$ cat config.mk
export PLATFORM = ihp-sg13g2
export DESIGN_NAME = adv_timer_b_cnt_ctrl
export DESIGN_NICKNAME = d
export VERILOG_FILES = /design/src/rtl/adv_timer_b_cnt_ctrl_pkg.sv /design/src/rtl/adv_timer_b_psc.sv /design/src/rtl/adv_timer_b_cnt_ctrl.sv
export SDC_FILE = /design/constraint.sdc
export NUM_CORES = 1
export LEC_CHECK = 0
export BUFFER_PORTS_ARGS = -buffer_cell sg13g2_buf_2
export CAP_MARGIN = 20
export CORE_MARGIN = 30
export CORE_UTILIZATION = 32
export DETAILED_ROUTE_END_ITERATION = 8
export PLACE_DENSITY = 0.48
export SYNTH_ARGS = -nofsm -noshare
export SYNTH_HDL_FRONTEND = slang
export SYNTH_SLANG_ARGS = --single-unit
$ cat constraint.sdc
create_clock -name clk_i -period 4.1 [get_ports clk_i]
set_clock_uncertainty 0.2 [all_clocks]
set_input_delay 0.615 -clock clk_i [delete_from_list [all_inputs] [get_ports clk_i]]
set_output_delay 0.615 -clock clk_i [all_outputs]
set_load 0.01 [all_outputs]
$ cat src/rtl/adv_timer_b_cnt_ctrl_pkg.sv
// Package: adv_timer_b_cnt_ctrl_pkg
// Shared types for the advanced-timer counter sequencer: command opcodes, counting modes,
// FSM states and the double-buffered configuration record with its reset value.
package adv_timer_b_cnt_ctrl_pkg;

   // Widths of the configuration record; the top-level parameters default to these.
   localparam int unsigned CFG_CNT_W = 16;
   localparam int unsigned CFG_PSC_W = 8;

   typedef enum logic [2:0] {
      CmdNop    = 3'd0,
      CmdStart  = 3'd1,
      CmdStop   = 3'd2,
      CmdArm    = 3'd3,
      CmdReset  = 3'd4,
      CmdUpdate = 3'd5
   } cmd_e;

   typedef enum logic [1:0] {
      ModeSawUp   = 2'd0,
      ModeSawDown = 2'd1,
      ModeUpDown  = 2'd2
   } mode_e;

   typedef enum logic [1:0] {
      StIdle  = 2'd0,
      StArmed = 2'd1,
      StRun   = 2'd2
   } state_e;

   typedef struct packed {
      logic [CFG_CNT_W-1:0] start_val;
      logic [CFG_CNT_W-1:0] end_val;
      logic [CFG_PSC_W-1:0] psc;
      mode_e                mode;
   } cfg_t;

   localparam cfg_t CFG_RST = '{start_val: '0, end_val: '1, psc: '0, mode: ModeSawUp};

   // Encoding 3 is reserved and behaves as SAW_UP.
   function automatic mode_e norm_mode(logic [1:0] m);
      mode_e r;
      case (m)
         2'd1:    r = ModeSawDown;
         2'd2:    r = ModeUpDown;
         default: r = ModeSawUp;
      endcase
      return r;
   endfunction

endpackage

$ cat src/rtl/adv_timer_b_psc.sv
// Module: adv_timer_b_psc
// Prescaler for the counter sequencer. Counts 0..psc while enabled and flags the wrap cycle.
// Ports:
//   clk_i   clock
//   rst_i   synchronous reset, active high
//   clr_i   force the count back to zero
//   en_i    count enable
//   psc_i   prescale value (tick every psc+1 enabled cycles)
//   tick_o  high in the enabled cycle where the count reaches psc
module adv_timer_b_psc
   import adv_timer_b_cnt_ctrl_pkg::*;
#(
   parameter int unsigned PSC_W = CFG_PSC_W
) (
   input  logic             clk_i,
   input  logic             rst_i,
   input  logic             clr_i,
   input  logic             en_i,
   input  logic [PSC_W-1:0] psc_i,
   output logic             tick_o
);

   logic [PSC_W-1:0] cnt_q, cnt_d;

   // >= keeps the count from running away if psc ever shrinks below the current count.
   assign tick_o = en_i && (cnt_q >= psc_i);

   always_comb begin
      cnt_d = cnt_q;
      if (clr_i) begin
         cnt_d = '0;
      end else if (en_i) begin
         cnt_d = tick_o ? '0 : cnt_q + 1'b1;
      end
   end

   always_ff @(posedge clk_i) begin
      if (rst_i) begin
         cnt_q <= '0;
      end else begin
         cnt_q <= cnt_d;
      end
   end

endmodule

$ cat src/rtl/adv_timer_b_cnt_ctrl.sv
// Module: adv_timer_b_cnt_ctrl
// Command sequencer for the advanced-timer counter datapath. Accepts START/STOP/ARM/RESET/UPDATE
// over a valid/ready port, runs the prescaler and drives the external counter's step/load/dir
// controls. Configuration is double-buffered (shadow -> active) so updates land on end events.
// Ports:
//   clk_i, rst_i                 clock, synchronous active-high reset
//   cmd_valid_i / cmd_ready_o    command handshake
//   cmd_op_i                     command opcode (cmd_e; 6-7 are NOP)
//   cfg_start_i/end_i/psc_i/mode_i  UPDATE payload
//   ext_trig_i                   external trigger, leaves ARMED on a rising edge
//   cnt_i                        current counter value from the datapath
//   cnt_en_o, cnt_dir_o          step strobe and direction (1 = down)
//   cnt_load_o, cnt_load_val_o   load strobe and value
//   end_evt_o                    wrap / turnaround pulse
//   err_o                        UPDATE rejected pulse
//   state_o, upd_pend_o          FSM state, shadow config awaiting transfer
module adv_timer_b_cnt_ctrl
   import adv_timer_b_cnt_ctrl_pkg::*;
#(
   // cfg_t is sized by the package; keep these at their defaults.
   parameter int unsigned CNT_W = CFG_CNT_W,
   parameter int unsigned PSC_W = CFG_PSC_W
) (
   input  logic             clk_i,
   input  logic             rst_i,
   input  logic             cmd_valid_i,
   output logic             cmd_ready_o,
   input  logic [2:0]       cmd_op_i,
   input  logic [CNT_W-1:0] cfg_start_i,
   input  logic [CNT_W-1:0] cfg_end_i,
   input  logic [PSC_W-1:0] cfg_psc_i,
   input  logic [1:0]       cfg_mode_i,
   input  logic             ext_trig_i,
   input  logic [CNT_W-1:0] cnt_i,
   output logic             cnt_en_o,
   output logic             cnt_dir_o,
   output logic             cnt_load_o,
   output logic [CNT_W-1:0] cnt_load_val_o,
   output logic             end_evt_o,
   output logic             err_o,
   output logic [1:0]       state_o,
   output logic             upd_pend_o
);

   state_e           state_q, state_d;
   cfg_t             active_q, active_d, shadow_q, shadow_d;
   logic             upd_pend_q, upd_pend_d;
   logic             dir_q, dir_d;
   logic             load_q, load_d;
   logic [CNT_W-1:0] load_val_q, load_val_d;
   logic             err_q, err_d;
   logic             trig_prev_q, cmd_ready_q;

   logic             accept, is_start, is_stop, is_arm, is_reset, is_update, upd_ok;
   logic             trig_edge, updown, term, end_evt, saw_wrap, wrap_load, transfer, do_load;
   logic             psc_en, psc_clr, psc_tick;
   logic [CNT_W-1:0] wrap_val, init_val;

   // The load cycle is not a count cycle, so the prescaler pauses while a load is presented.
   assign psc_en = (state_q == StRun) && !load_q;

   adv_timer_b_psc #(
      .PSC_W (PSC_W)
   ) u_psc (
      .clk_i  (clk_i),
      .rst_i  (rst_i),
      .clr_i  (psc_clr),
      .en_i   (psc_en),
      .psc_i  (active_q.psc),
      .tick_o (psc_tick)
   );

   // Command decode and terminal detect.
   always_comb begin
      accept    = cmd_valid_i && cmd_ready_q;
      is_start  = accept && (cmd_op_i == CmdStart);
      is_stop   = accept && (cmd_op_i == CmdStop);
      is_arm    = accept && (cmd_op_i == CmdArm);
      is_reset  = accept && (cmd_op_i == CmdReset);
      is_update = accept && (cmd_op_i == CmdUpdate);
      upd_ok    = is_update && (cfg_start_i < cfg_end_i);
      trig_edge = ext_trig_i && !trig_prev_q;
      updown    = (active_q.mode == ModeUpDown);

      case (active_q.mode)
         ModeSawDown: term = (cnt_i == active_q.start_val);
         // Only the bound being approached counts, so the start value is not a turnaround
         // on the way up.
         ModeUpDown:  term = dir_q ? (cnt_i == active_q.start_val) : (cnt_i == active_q.end_val);
         default:     term = (cnt_i == active_q.end_val);
      endcase

      end_evt  = psc_tick && term;
      saw_wrap = end_evt && !updown;
      // STOP/RESET accepted in the wrap cycle cancel the wrap load; the event still fires.
      wrap_load = saw_wrap && !(is_stop || is_reset);
      wrap_val  = (active_q.mode == ModeSawDown) ? active_q.end_val : active_q.start_val;
   end

   assign cnt_en_o       = psc_tick && !saw_wrap;
   assign cnt_load_o     = load_q || wrap_load;
   assign cnt_load_val_o = load_q ? load_val_q : (wrap_load ? wrap_val : '0);
   assign end_evt_o      = end_evt;
   assign err_o          = err_q;
   assign state_o        = state_q;
   assign upd_pend_o     = upd_pend_q;
   assign cmd_ready_o    = cmd_ready_q;

   // The turnaround step already moves in the new direction.
   always_comb begin
      case (active_q.mode)
         ModeSawDown: cnt_dir_o = 1'b1;
         ModeUpDown:  cnt_dir_o = end_evt ? !dir_q : dir_q;
         default:     cnt_dir_o = 1'b0;
      endcase
   end

   // Next-state logic.
   always_comb begin
      state_d    = state_q;
      active_d   = active_q;
      shadow_d   = shadow_q;
      upd_pend_d = upd_pend_q;
      dir_d      = dir_q;
      load_d     = 1'b0;
      load_val_d = load_val_q;
      psc_clr    = 1'b0;
      do_load    = 1'b0;
      err_d      = is_update && !upd_ok;

      // The wrap load above reads active_q, so a transfer here takes effect next cycle.
      transfer = upd_pend_q && (end_evt || (state_q == StIdle));
      if (transfer) begin
         active_d   = shadow_q;
         upd_pend_d = 1'b0;
      end
      if (upd_ok) begin
         shadow_d   = '{start_val: cfg_start_i, end_val: cfg_end_i, psc: cfg_psc_i,
                        mode: norm_mode(cfg_mode_i)};
         upd_pend_d = 1'b1;
      end

      if (end_evt && updown) begin
         dir_d = !dir_q;
      end

      case (state_q)
         StIdle: begin
            if (is_start) begin
               state_d = StRun;
               do_load = 1'b1;
            end else if (is_arm) begin
               state_d = StArmed;
            end
         end
         StArmed: begin
            if (is_stop) begin
               state_d = StIdle;
            end else if (trig_edge) begin
               state_d = StRun;
               do_load = 1'b1;
            end
         end
         StRun: begin
            if (is_stop) begin
               state_d = StIdle;
            end
         end
         default: state_d = StIdle;
      endcase

      if (is_reset) begin
         do_load = 1'b1;
      end

      // Loads use active_d so a config transferring this cycle is the one started with.
      init_val = (active_d.mode == ModeSawDown) ? active_d.end_val : active_d.start_val;
      if (do_load) begin
         load_d     = 1'b1;
         load_val_d = init_val;
         psc_clr    = 1'b1;
         dir_d      = 1'b0;
      end
   end

   always_ff @(posedge clk_i) begin
      if (rst_i) begin
         state_q     <= StIdle;
         active_q    <= CFG_RST;
         shadow_q    <= CFG_RST;
         upd_pend_q  <= 1'b0;
         dir_q       <= 1'b0;
         load_q      <= 1'b0;
         load_val_q  <= '0;
         err_q       <= 1'b0;
         trig_prev_q <= 1'b0;
         cmd_ready_q <= 1'b0;
      end else begin
         state_q     <= state_d;
         active_q    <= active_d;
         shadow_q    <= shadow_d;
         upd_pend_q  <= upd_pend_d;
         dir_q       <= dir_d;
         load_q      <= load_d;
         load_val_q  <= load_val_d;
         err_q       <= err_d;
         trig_prev_q <= ext_trig_i;
         cmd_ready_q <= 1'b1;
      end
   end

endmodule

==> results.json, run 1 <==
{
  "status": "finished, violations left",
  "violations": "max-fanout violations",
  "cp.required_ns": 3.28,
  "cts_resized": 0,
  "taps": 0,
  "grt_usage_pct": 6.16,
  "maxSlewHeadroom_pct": 85.7,
  "synth_top_area_cell": "dfrbpq_1",
  "num_vias": 6354,
  "synthToLayoutAreaGrowth_pct": 21.4,
  "cts_setup_buffers": 0,
  "max-cap-violations": 0,
  "drc": 0,
  "wl_metal3_mm": 17.4,
  "core-area_um2": 40800,
  "path_cells": "buf_2, xnor2_1, nand4_1, nor4_2, mux2_2, and3_2, nand3_1, buf_1, buf_1, o21ai_1, buf_2",
  "wl_metal2_mm": 14.2,
  "htreeDepth": 5,
  "clk_latency_ns": 0.37,
  "hold_path.class": "reg -> reg",
  "final_area_um2": 16100,
  "multi_input_area_um2": 6630,
  "worstSetupEndpointType": "primary output",
  "slowest_delay_ns": 0.24,
  "start_kind": "primary input",
  "die_area_um2": 69600,
  "fmax_mhz": 318,
  "critical_path_buf_inv_count": 4,
  "diodes": 0,
  "grt-ovfl-total": 0,
  "grt_antenna_before_repair": 0,
  "crit_family": "simple AND/OR/NAND/NOR gates",
  "ant_nets": 0,
  "period_minus_slack_ns": 3.15,
  "peakVddDrop_mv": 3.10,
  "cp_max_fo": 8,
  "ctsLongestPathBuffers": 3,
  "start_util_pct": 32.6,
  "rsz0062_at_grt": "no",
  "clkSlewWorstSetupHoldPaths_ns": 0.02,
  "place_area_um2": 14600,
  "finalHoldViolations": 0,
  "die_h_um": 264,
  "clkSinkCount": 116,
  "grt_max_degree": 17,
  "min_period_over_period_pct": 76.7,
  "p_leak_nw": 1610,
  "hpwl_mm": 26.1,
  "arrival_ns": 2.33,
  "yosys.cell_types.count": 38,
  "postSynthCellCount": 869,
  "totalWireLength_mm": 31.9,
  "synth_area_leaders": "dfrbpq_1 43%, a21oi_1 5.7%, o21ai_1 5.6%, nand2b_1 5.0%, nand2_1 4.7%",
  "ys_seq_area_share_pct": 42.7,
  "slew_viol_final": 0,
  "drtIter0Drc": 254,
  "fill_cells": 2639,
  "hold_buffers": 0,
  "finalSetupViolations": 0,
  "finalNetCount": 1198,
  "tns_ns": 0,
  "synth_area_um2": 13300,
  "cts_buffers": 49,
  "cts_tree": "built",
  "yosys_warnings": 1,
  "tightest_slew_ns": 0.359,
  "dr.pass1.iters": 4,
  "pin_count": 90,
  "rows": 53,
  "vias_per_cell": 5.56,
  "wl_per_cell_um": 27.9,
  "portBuffers": 89,
  "regArea_um2": 5680,
  "place_congestion": 0.510,
  "syn_area_per_cell_um2": 15.3,
  "power.density_nw_per_um2": 203,
  "wl_metal4_um": 293,
  "grt_pass1_vias": 7082,
  "cts_root_buf": "buf_8",
  "drive_gt1_share_pct": 13.3,
  "synth_top_area_share_pct": 42.7,
  "die_w_um": 264,
  "drv_fanout": 1,
  "critPathSlowestCell": "nand3_1",
  "crit_type": "in -> out",
  "synth-seq-cells": 116,
  "grt_pass1_wl_mm": 48.2
}
-- synth_stat cells, drive strengths merged --
library cell and count:
nand2b 73, o21ai 82, mux2 27, a221oi 23
nand2 89, or2 2, nand3 22, a21o 3
xor2 6, inv 13, a21oi 84, and3 2
nor2b 37, nand3b 5, a22oi 16, and2 60
nor2 62, nor4 6, buf 65, nand4 10
or3 1, and4 1, dfrbpq 116, or4 2
tiehi 1, xnor2 39, nor3 22
-- sequential cells by signal, summed over array words and instances (netlist names) --
register / flops
active_q: 42
shadow_q: 42
load_val_q: 16
u_psc.cnt_q: 8
state_o: 2
cmd_ready_o: 1
dir_q: 1
err_o: 1
load_q: 1
trig_prev_q: 1
upd_pend_o: 1
-- cell usage in the layout, fill, tap and decap left out --
| cell type | count |
|---|---|
| nor4_1 | 4 |
| or2_1 | 2 |
| nor3_2 | 1 |
| nor2b_2 | 1 |
| nand4_1 | 10 |
| nand2b_1 | 73 |
| buf_2 | 89 |
| nand3b_1 | 5 |
| buf_1 | 74 |
| nor2b_1 | 36 |
| a21oi_2 | 1 |
| inv_1 | 25 |
| buf_8 | 33 |
| nor4_2 | 2 |
| tiehi | 116 |
| a21oi_1 | 83 |
| and3_2 | 1 |
| a22oi_1 | 16 |
| nor2_1 | 62 |
| and2_1 | 60 |
| mux2_1 | 21 |
| o21ai_1 | 82 |
| mux2_2 | 6 |
| or4_1 | 2 |
| a21o_1 | 3 |
| buf_16 | 16 |
| nand2_2 | 2 |
| and3_1 | 1 |
| and4_1 | 1 |
| nand2_1 | 87 |
| xnor2_1 | 39 |
| or3_1 | 1 |
| nor3_1 | 21 |
| dfrbpq_1 | 116 |
| a221oi_1 | 23 |
| xor2_1 | 6 |
| nand3_1 | 22 |
-- power breakdown --
group	internal (mW)	switching, mW
registers	1.50	0.00665
logic	0.0543	0.0856
clock network	1.16	0.465
-- final timing paths --
kind / startpoint / to / slack (ns) / cells after the start
min reg2reg: shadow_q[3] / shadow_q[3] / 0.09 / 2
max reg2reg: u_psc.cnt_q[2] / active_q[39] / 1.47 / 12
min: shadow_q[3] / shadow_q[3] / 0.09 / 2
max: cnt_i[13] / cnt_load_val_o[7] / 0.95 / 11
-- cell type report --
class / instances / share of cell area, %
Clock buffer: 49 / 9.32
Clock inverter: 12 / 0.405
Inverter: 13 / 0.439
Multi-Input combinational cell: 674 / 41.1
Sequential cell: 116 / 35.2
Tie cell: 116 / 5.22
Timing Repair Buffer: 163 / 8.33
-- through the flow --
stage	setup slack (ns)	power (mW)	instances	utilization, %	hold slack, ns
2_1_floorplan	1.54	1.61	984	-	0.0624
3_3_place_gp	1.00	1.66	1082	35.7	0.0849
3_5_place_dp	0.924	1.66	1082	35.7	0.0901
4_1_cts	0.916	3.30	1143	39.6	0.0958
5_1_grt	0.770	3.38	1143	39.6	0.121
6_report	0.954	3.28	1143	39.6	0.0909
-- worst register-to-register path, stage by stage, from the launching register on --
cell	delay, ns
dfrbpq_1	0.22
xor2_1	0.15
nor3_2	0.06
a221oi_1	0.20
o21ai_1	0.15
and3_2	0.15
buf_1	0.19
o21ai_1	0.35
buf_1	0.22
buf_1	0.18
buf_1	0.17
mux2_1	0.19
and2_1	0.08
-- layer usage --
metal	GRT usage (%)	up-vias	share of wire [%]
Metal1	-	3482	-
Metal2	12.5	2819	45
Metal3	12.1	53	55
Metal4	0	0	0.92
Metal5	0	-	0
-- cell families (layout without fill, tap and decap cells) --
| kind of cell | Yosys count | in the layout | share of synthesized area [%] |
|---|---|---|---|
| AO/OA/AOI/OAI | 208 | 208 | 15.5 |
| XOR/XNOR | 45 | 45 | 4.91 |
| buffers and inverters | 78 | 237 | 7.36 |
| flip-flops | 116 | 116 | 42.7 |
| multiplexers | 27 | 27 | 3.77 |
| other | 1 | 116 | 0.0546 |
| AND/OR/NAND/NOR | 394 | 394 | 25.7 |
Power figures use the tool's default switching activity.
==> run 2, diff against run 1 <==
--- a/config.mk
+++ b/config.mk
@@ -10,7 +10,7 @@
 export CORE_MARGIN = 30
 export CORE_UTILIZATION = 32
 export DETAILED_ROUTE_END_ITERATION = 8
-export PLACE_DENSITY = 0.48
+export PLACE_DENSITY = 0.5
 export SYNTH_ARGS = -nofsm -noshare
 export SYNTH_HDL_FRONTEND = slang
 export SYNTH_SLANG_ARGS = --single-unit
==> constraint.sdc (replaced) <==
create_clock -name clk_i -period 2.8 [get_ports clk_i]
set_clock_uncertainty 0.2 [all_clocks]
set_input_delay 0.42 -clock clk_i [delete_from_list [all_inputs] [get_ports clk_i]]
set_output_delay 0.42 -clock clk_i [all_outputs]
set_load 0.01 [all_outputs]
==> run 2 against run 1 <==
Compared with the run above:
- cell area rose by 2.0%
- the flow finishes with violations (design-rule violations, max-fanout violations)
- clock power rose by 46%
- largest power group unchanged
- sequential share of layout area fell by 0.67 points
- critical endpoint is now cnt_load_val_o[1]
- sequential power rose by 46%
- sequential cell count did not move
- combinational power rose by 56%
- routed wire length fell by 0.44%
- core utilization rose by 0.79 points
- critical path type is now reg -> out
- global-route usage fell by 0.067 points
- register-to-register slack got worse by 0.92 ns
- worst setup slack got worse by 0.79 ns
==> results.json, run 2 (same netlist as run 1, synthesis figures left out) <==
{
  "status": "finished, violations left",
  "violations": "design-rule violations, max-fanout violations",
  "pwr-share-seq_pct": 46.0,
  "maxSlewHeadroom_pct": 85.6,
  "final_area_um2": 16500,
  "grt_max_degree": 17,
  "die_area_um2": 69600,
  "cts_tree": "built",
  "drive_gt1_share_pct": 13.9,
  "core-area_um2": 40800,
  "wl_metal2_mm": 14.6,
  "cts_root_buf": "buf_8",
  "final_cell_mix": "116 x tiehi, 114 x dfrbpq_1, 94 x buf_2, 87 x nand2_1, 83 x a21oi_1",
  "p_leak_nw": 1590,
  "hpwl_mm": 26.0,
  "slew_viol_final": 0,
  "ctsLongestPathBuffers": 3,
  "drtIter0Drc": 248,
  "clkSinkCount": 116,
  "fmax_mhz": 379,
  "vias_per_cell": 5.54,
  "switchingPower_uw": 812,
  "hold_path.class": "in -> reg",
  "clk_latency_ns": 0.38,
  "tns_ns": 0,
  "grt_antenna_before_repair": 0,
  "wl_metal4_um": 179,
  "final_common_cell": "tiehi",
  "cts_buffers": 49,
  "power.density_nw_per_um2": 292,
  "max-cap-violations": 0,
  "p_comb_share_pct": 4.5,
  "grt_pass1_wl_mm": 47.6,
  "finalSetupViolations": 0,
  "clockPowerShare_pct": 49.5,
  "drv_fanout": 1,
  "fill_cells": 2634,
  "worstSetupEndpointType": "primary output",
  "synthToLayoutAreaGrowth_pct": 23.8,
  "die_w_um": 264,
  "wl_per_cell_um": 27.3,
  "grt_usage_pct": 6.09,
  "drc": 1,
  "min_period_over_period_pct": 94.1,
  "pin_count": 90,
  "reg_top3": "active_q: 42 flops, shadow_q: 42 flops, load_val_q: 16 flops",
  "cp_max_fo": 8,
  "grt-ovfl-total": 0,
  "finalHoldViolations": 0,
  "htreeDepth": 5,
  "portBuffers": 89,
  "slowest_delay_ns": 0.25,
  "start_kind": "flop",
  "p_sw_share_pct": 16.9,
  "place_area_um2": 14600,
  "place_congestion": 0.500,
  "crit_type": "reg -> out",
  "wl_metal3_mm": 16.9,
  "internal_power_mw": 4.00,
  "critPathSlowestCell": "dfrbpq_1",
  "cp.required_ns": 2.18,
  "clkSlewWorstSetupHoldPaths_ns": 0.02,
  "grt_pass1_vias": 6922,
  "ant_nets": 0,
  "rows": 53,
  "num_vias": 6443,
  "die_h_um": 264,
  "peakVddDrop_mv": 8.61,
  "period_minus_slack_ns": 2.64,
  "totalWireLength_mm": 31.8,
  "crit_family": "simple AND/OR/NAND/NOR gates",
  "rsz0062_at_grt": "no",
  "tightest_slew_ns": 0.361,
  "critical_path_buf_inv_count": 3,
  "diodes": 0,
  "taps": 0,
  "dr.pass1.iters": 6,
  "path_cells": "xnor2_1, nand4_1, nor4_2, mux2_2, and3_2, nand3_1, buf_4, buf_1, o21ai_1, buf_2",
  "finalNetCount": 1219,
  "arrival_ns": 2.02,
  "start_util_pct": 32.6
}
run 2: power by group through the flow:
stage | Sequential, mW | Combinational [mW] | Clock (mW)
after floorplan | 2.22 | 0.135 | 0
after global placement | 2.23 | 0.204 | 0
after detailed placement | 2.23 | 0.205 | 0
after CTS | 2.21 | 0.206 | 2.41
after global routing | 2.21 | 0.243 | 2.50
final | 2.21 | 0.218 | 2.38
run 2: layer usage:
metal   part of all wire [%]  track usage, %
Metal3                    53            11.8
Metal2                    46            12.5
Metal5                     0               0
Metal4                  0.56               0
run 2: final cells by class:
cell class	instances	area [um^2]	share of cell area, %
multi-input cells	674	6630	40.3
flip-flops and latches	116	5690	34.5
repair buffers	184	1660	10.1
clock buffers	49	1500	9.14
tie cells	116	842	5.12
inverters	13	70.8	0.430
clock inverters	12	65.3	0.397
run 2: path summary, 6_finish.rpt:
path                            cells past startpoint  slack, ns       startpoint           endpoint
worst min-delay path                                3       0.05  cfg_start_i[11]       shadow_q[37]
worst min register to register                      2       0.09      shadow_q[9]        shadow_q[9]
worst max register to register                     11       0.55     active_q[17]     load_val_q[11]
worst max-delay path                               10       0.16     active_q[17]  cnt_load_val_o[1]
run 2: worst reg2reg max path: cells and delay by family, from the launching register on:
kind	cells	stage delay (ns)
flops	1	0.25
compound gates	3	0.27
mux	1	0.16
simple gates	3	0.50
xor+xnor	1	0.13
buf+inv	3	0.59
run 2: stage by stage:
stage,hold slack [ns],utilization [%],power [mW],cells,worst slack (ns)
floorplan,0.0624,-,2.36,984,0.631
global placement,0.0823,35.9,2.43,1088,0.299
detailed placement,0.0899,35.9,2.43,1088,0.269
CTS,0.00970,39.8,4.82,1150,0.0361
global route,0.00391,40.4,4.95,1164,0.0316
finish,0.0540,40.4,4.81,1164,0.164
run 2: what timing repair did:
item,CTS,global route
hold buffers,1,14
hold endpoints to repair,1,15
setup endpoints to repair,0,9
gates resized for setup,0,5
setup buffers,0,0
==> run 3, diff against run 2 <==
--- a/config.mk
+++ b/config.mk
@@ -9,6 +9,7 @@
 export CAP_MARGIN = 20
 export CORE_MARGIN = 30
 export CORE_UTILIZATION = 32
+export CTS_BUF_LIST = sg13g2_buf_16
 export DETAILED_ROUTE_END_ITERATION = 8
 export PLACE_DENSITY = 0.5
 export SYNTH_ARGS = -nofsm -noshare
==> run 3 against run 2 <==
Compared with the run above:
- the run ends with max-fanout violations unresolved
- core utilization grew 1.2 points
- worst setup slack better by 0.11 ns
- sequential power about the same
- total power up 20%
- combinational power is 6% lower
- non-clock buffer count is 15 lower
- via count is 0.99% lower
- cell area is 2.9% higher
- die area unchanged
- first-iteration DRC count increased by 8.5%
- clock power is 42% higher
- routed wire length is 0.17% higher
- critical path type unchanged
- largest power group unchanged
==> results.json, run 3 (same netlist as run 1, synthesis figures left out) <==
{
  "status": "finished, violations left",
  "place_congestion": 0.500,
  "tns_ns": 0,
  "start_kind": "flop",
  "reg_top3": "active_q: 42 flops, shadow_q: 42 flops, load_val_q: 16 flops",
  "core-area_um2": 40800,
  "taps": 0,
  "switchingPower_uw": 963,
  "fin_cells": 1149,
  "drive_gt1_share_pct": 14.2,
  "hold_path.class": "reg -> reg",
  "grt_usage_pct": 6.10,
  "fin_hold_ws_ns": 0.0938,
  "finalHoldViolations": 0,
  "peakVddDrop_mv": 5.20,
  "synthToLayoutAreaGrowth_pct": 27.4,
  "cp_max_fo": 8,
  "grt_pass1_vias": 6921,
  "ant_nets": 0,
  "clk_latency_ns": 0.30,
  "grt-ovfl-total": 0,
  "drv_fanout": 1,
  "fill_cells": 2592,
  "internal_power_mw": 4.82,
  "vias_per_cell": 5.55,
  "cts_setup_buffers": 0,
  "totalWireLength_mm": 31.8,
  "slew_viol_final": 0,
  "rows": 53,
  "wl_per_cell_um": 27.7,
  "wl_metal3_mm": 17.0,
  "cts_tree": "built",
  "hold_path_end": "shadow_q[7]",
  "min_period_over_period_pct": 90.4,
  "pwr-share-seq_pct": 38.2,
  "cts_root_buf": "buf_16",
  "final_common_cell": "tiehi",
  "portBuffers": 89,
  "clockPowerShare_pct": 58.2,
  "worstSetupEndpointType": "primary output",
  "rr_worst_depth": 11,
  "pin_count": 90,
  "min-delay-start": "shadow_q[7]",
  "max-cap-violations": 0,
  "ctsLongestPathBuffers": 3,
  "wl_metal2_mm": 14.6,
  "r2r_start": "u_psc.cnt_q[2]",
  "grt_pass1_wl_mm": 47.6,
  "cts_resized": 0,
  "p_comb_share_pct": 3.5,
  "die_h_um": 264,
  "finalPower_mw": 5.79,
  "p_leak_nw": 1580,
  "arrival_ns": 1.91,
  "p_sw_share_pct": 16.6,
  "final_cell_mix": "116 x tiehi, 113 x dfrbpq_1, 94 x buf_2, 87 x nand2_1, 83 x a21oi_1",
  "start_util_pct": 32.6,
  "clkSinkCount": 116,
  "grt_max_degree": 17,
  "fmax_mhz": 395,
  "htreeDepth": 5,
  "r2r_setup_slack_ns": 0.55,
  "utilization_pct": 41.5,
  "hold_buffers": 0,
  "die_w_um": 264,
  "crit_type": "reg -> out",
  "topRoutingLayerUsed": "Metal4",
  "wl_metal4_um": 256,
  "worstReg2RegEnd": "active_q[21]",
  "cp.required_ns": 2.18,
  "finalSetupViolations": 0,
  "period_minus_slack_ns": 2.53,
  "dp.cells": 1088,
  "diodes": 0,
  "power.density_nw_per_um2": 342,
  "clkSlewWorstSetupHoldPaths_ns": 0.02,
  "maxSlewHeadroom_pct": 85.6,
  "num_vias": 6379,
  "drtIter0Drc": 269,
  "finalNetCount": 1204,
  "die_area_um2": 69600,
  "dr.pass1.iters": 4,
  "hpwl_mm": 26.0,
  "tightest_slew_ns": 0.362,
  "hold_depth": 2,
  "rsz0062_at_grt": "no",
  "violations": "max-fanout violations",
  "cts_buffers": 49,
  "grt_antenna_before_repair": 0,
  "drc": 0
}
-- run 3: cell count changes in the layout (fill, tap and decap cells not counted) --
cell | before | now
buf_8 | 33 | 0
dfrbpq_2 | 2 | 3
dfrbpq_1 | 114 | 113
buf_16 | 16 | 49
dlygate4sd3_1 | 15 | 0
-- run 3: per-stage QoR --
stage / instance area [um^2] / worst slack [ns]
6_report: 16900 / 0.269
5_1_grt: 16900 / 0.0247
4_1_cts: 16900 / 0.115
3_5_place_dp: 14600 / 0.269
3_3_place_gp: 14600 / 0.299
2_1_floorplan: 14100 / 0.631
-- run 3: final cells by class --
| cell class | count | area, um^2 | share of cell area, % |
|---|---|---|---|
| Multi-Input combinational cell | 674 | 6630 | 39.1 |
| Sequential cell | 116 | 5690 | 33.6 |
| Clock buffer | 49 | 2220 | 13.1 |
| Timing Repair Buffer | 169 | 1420 | 8.38 |
| Tie cell | 116 | 842 | 4.97 |
| Inverter | 13 | 70.8 | 0.418 |
| Clock inverter | 12 | 65.3 | 0.386 |
-- run 3: worst max-delay path: stages (launching register included) --
cell and delay (ns):
dfrbpq_1 0.23, xnor2_1 0.12, nand4_1 0.19, nor4_2 0.17, mux2_2 0.16, and3_2 0.16
nand3_1 0.10, buf_4 0.12, buf_1 0.09, o21ai_1 0.12, buf_2 0.13
-- run 3: worst max path at each step --
stage | startpoint | to | slack [ns] | depth (start not counted)
after detailed placement | cnt_i[7] | cnt_load_val_o[8] | 0.27 | 11
after global placement | cnt_i[7] | cnt_load_val_o[12] | 0.30 | 11
after global routing | active_q[22] | cnt_load_val_o[1] | 0.02 | 10
after floorplan | cnt_i[14] | cnt_load_val_o[10] | 0.63 | 10
final | active_q[21] | cnt_load_val_o[1] | 0.27 | 10
after CTS | active_q[17] | cnt_load_val_o[8] | 0.12 | 10
-- run 3: metal layers --
layer / vias up / global-route usage (%)
Metal5: - / 0
Metal3: 62 / 11.8
Metal1: 3500 / -
Metal2: 2817 / 12.7
Metal4: 0 / 0
-- run 3: power groups by stage --
stage	Sequential (mW)	Combinational, mW	Clock [mW]
after floorplan	2.22	0.135	0
after global placement	2.23	0.204	0
after detailed placement	2.23	0.205	0
after CTS	2.21	0.205	3.39
after global routing	2.21	0.229	3.49
final	2.21	0.205	3.37
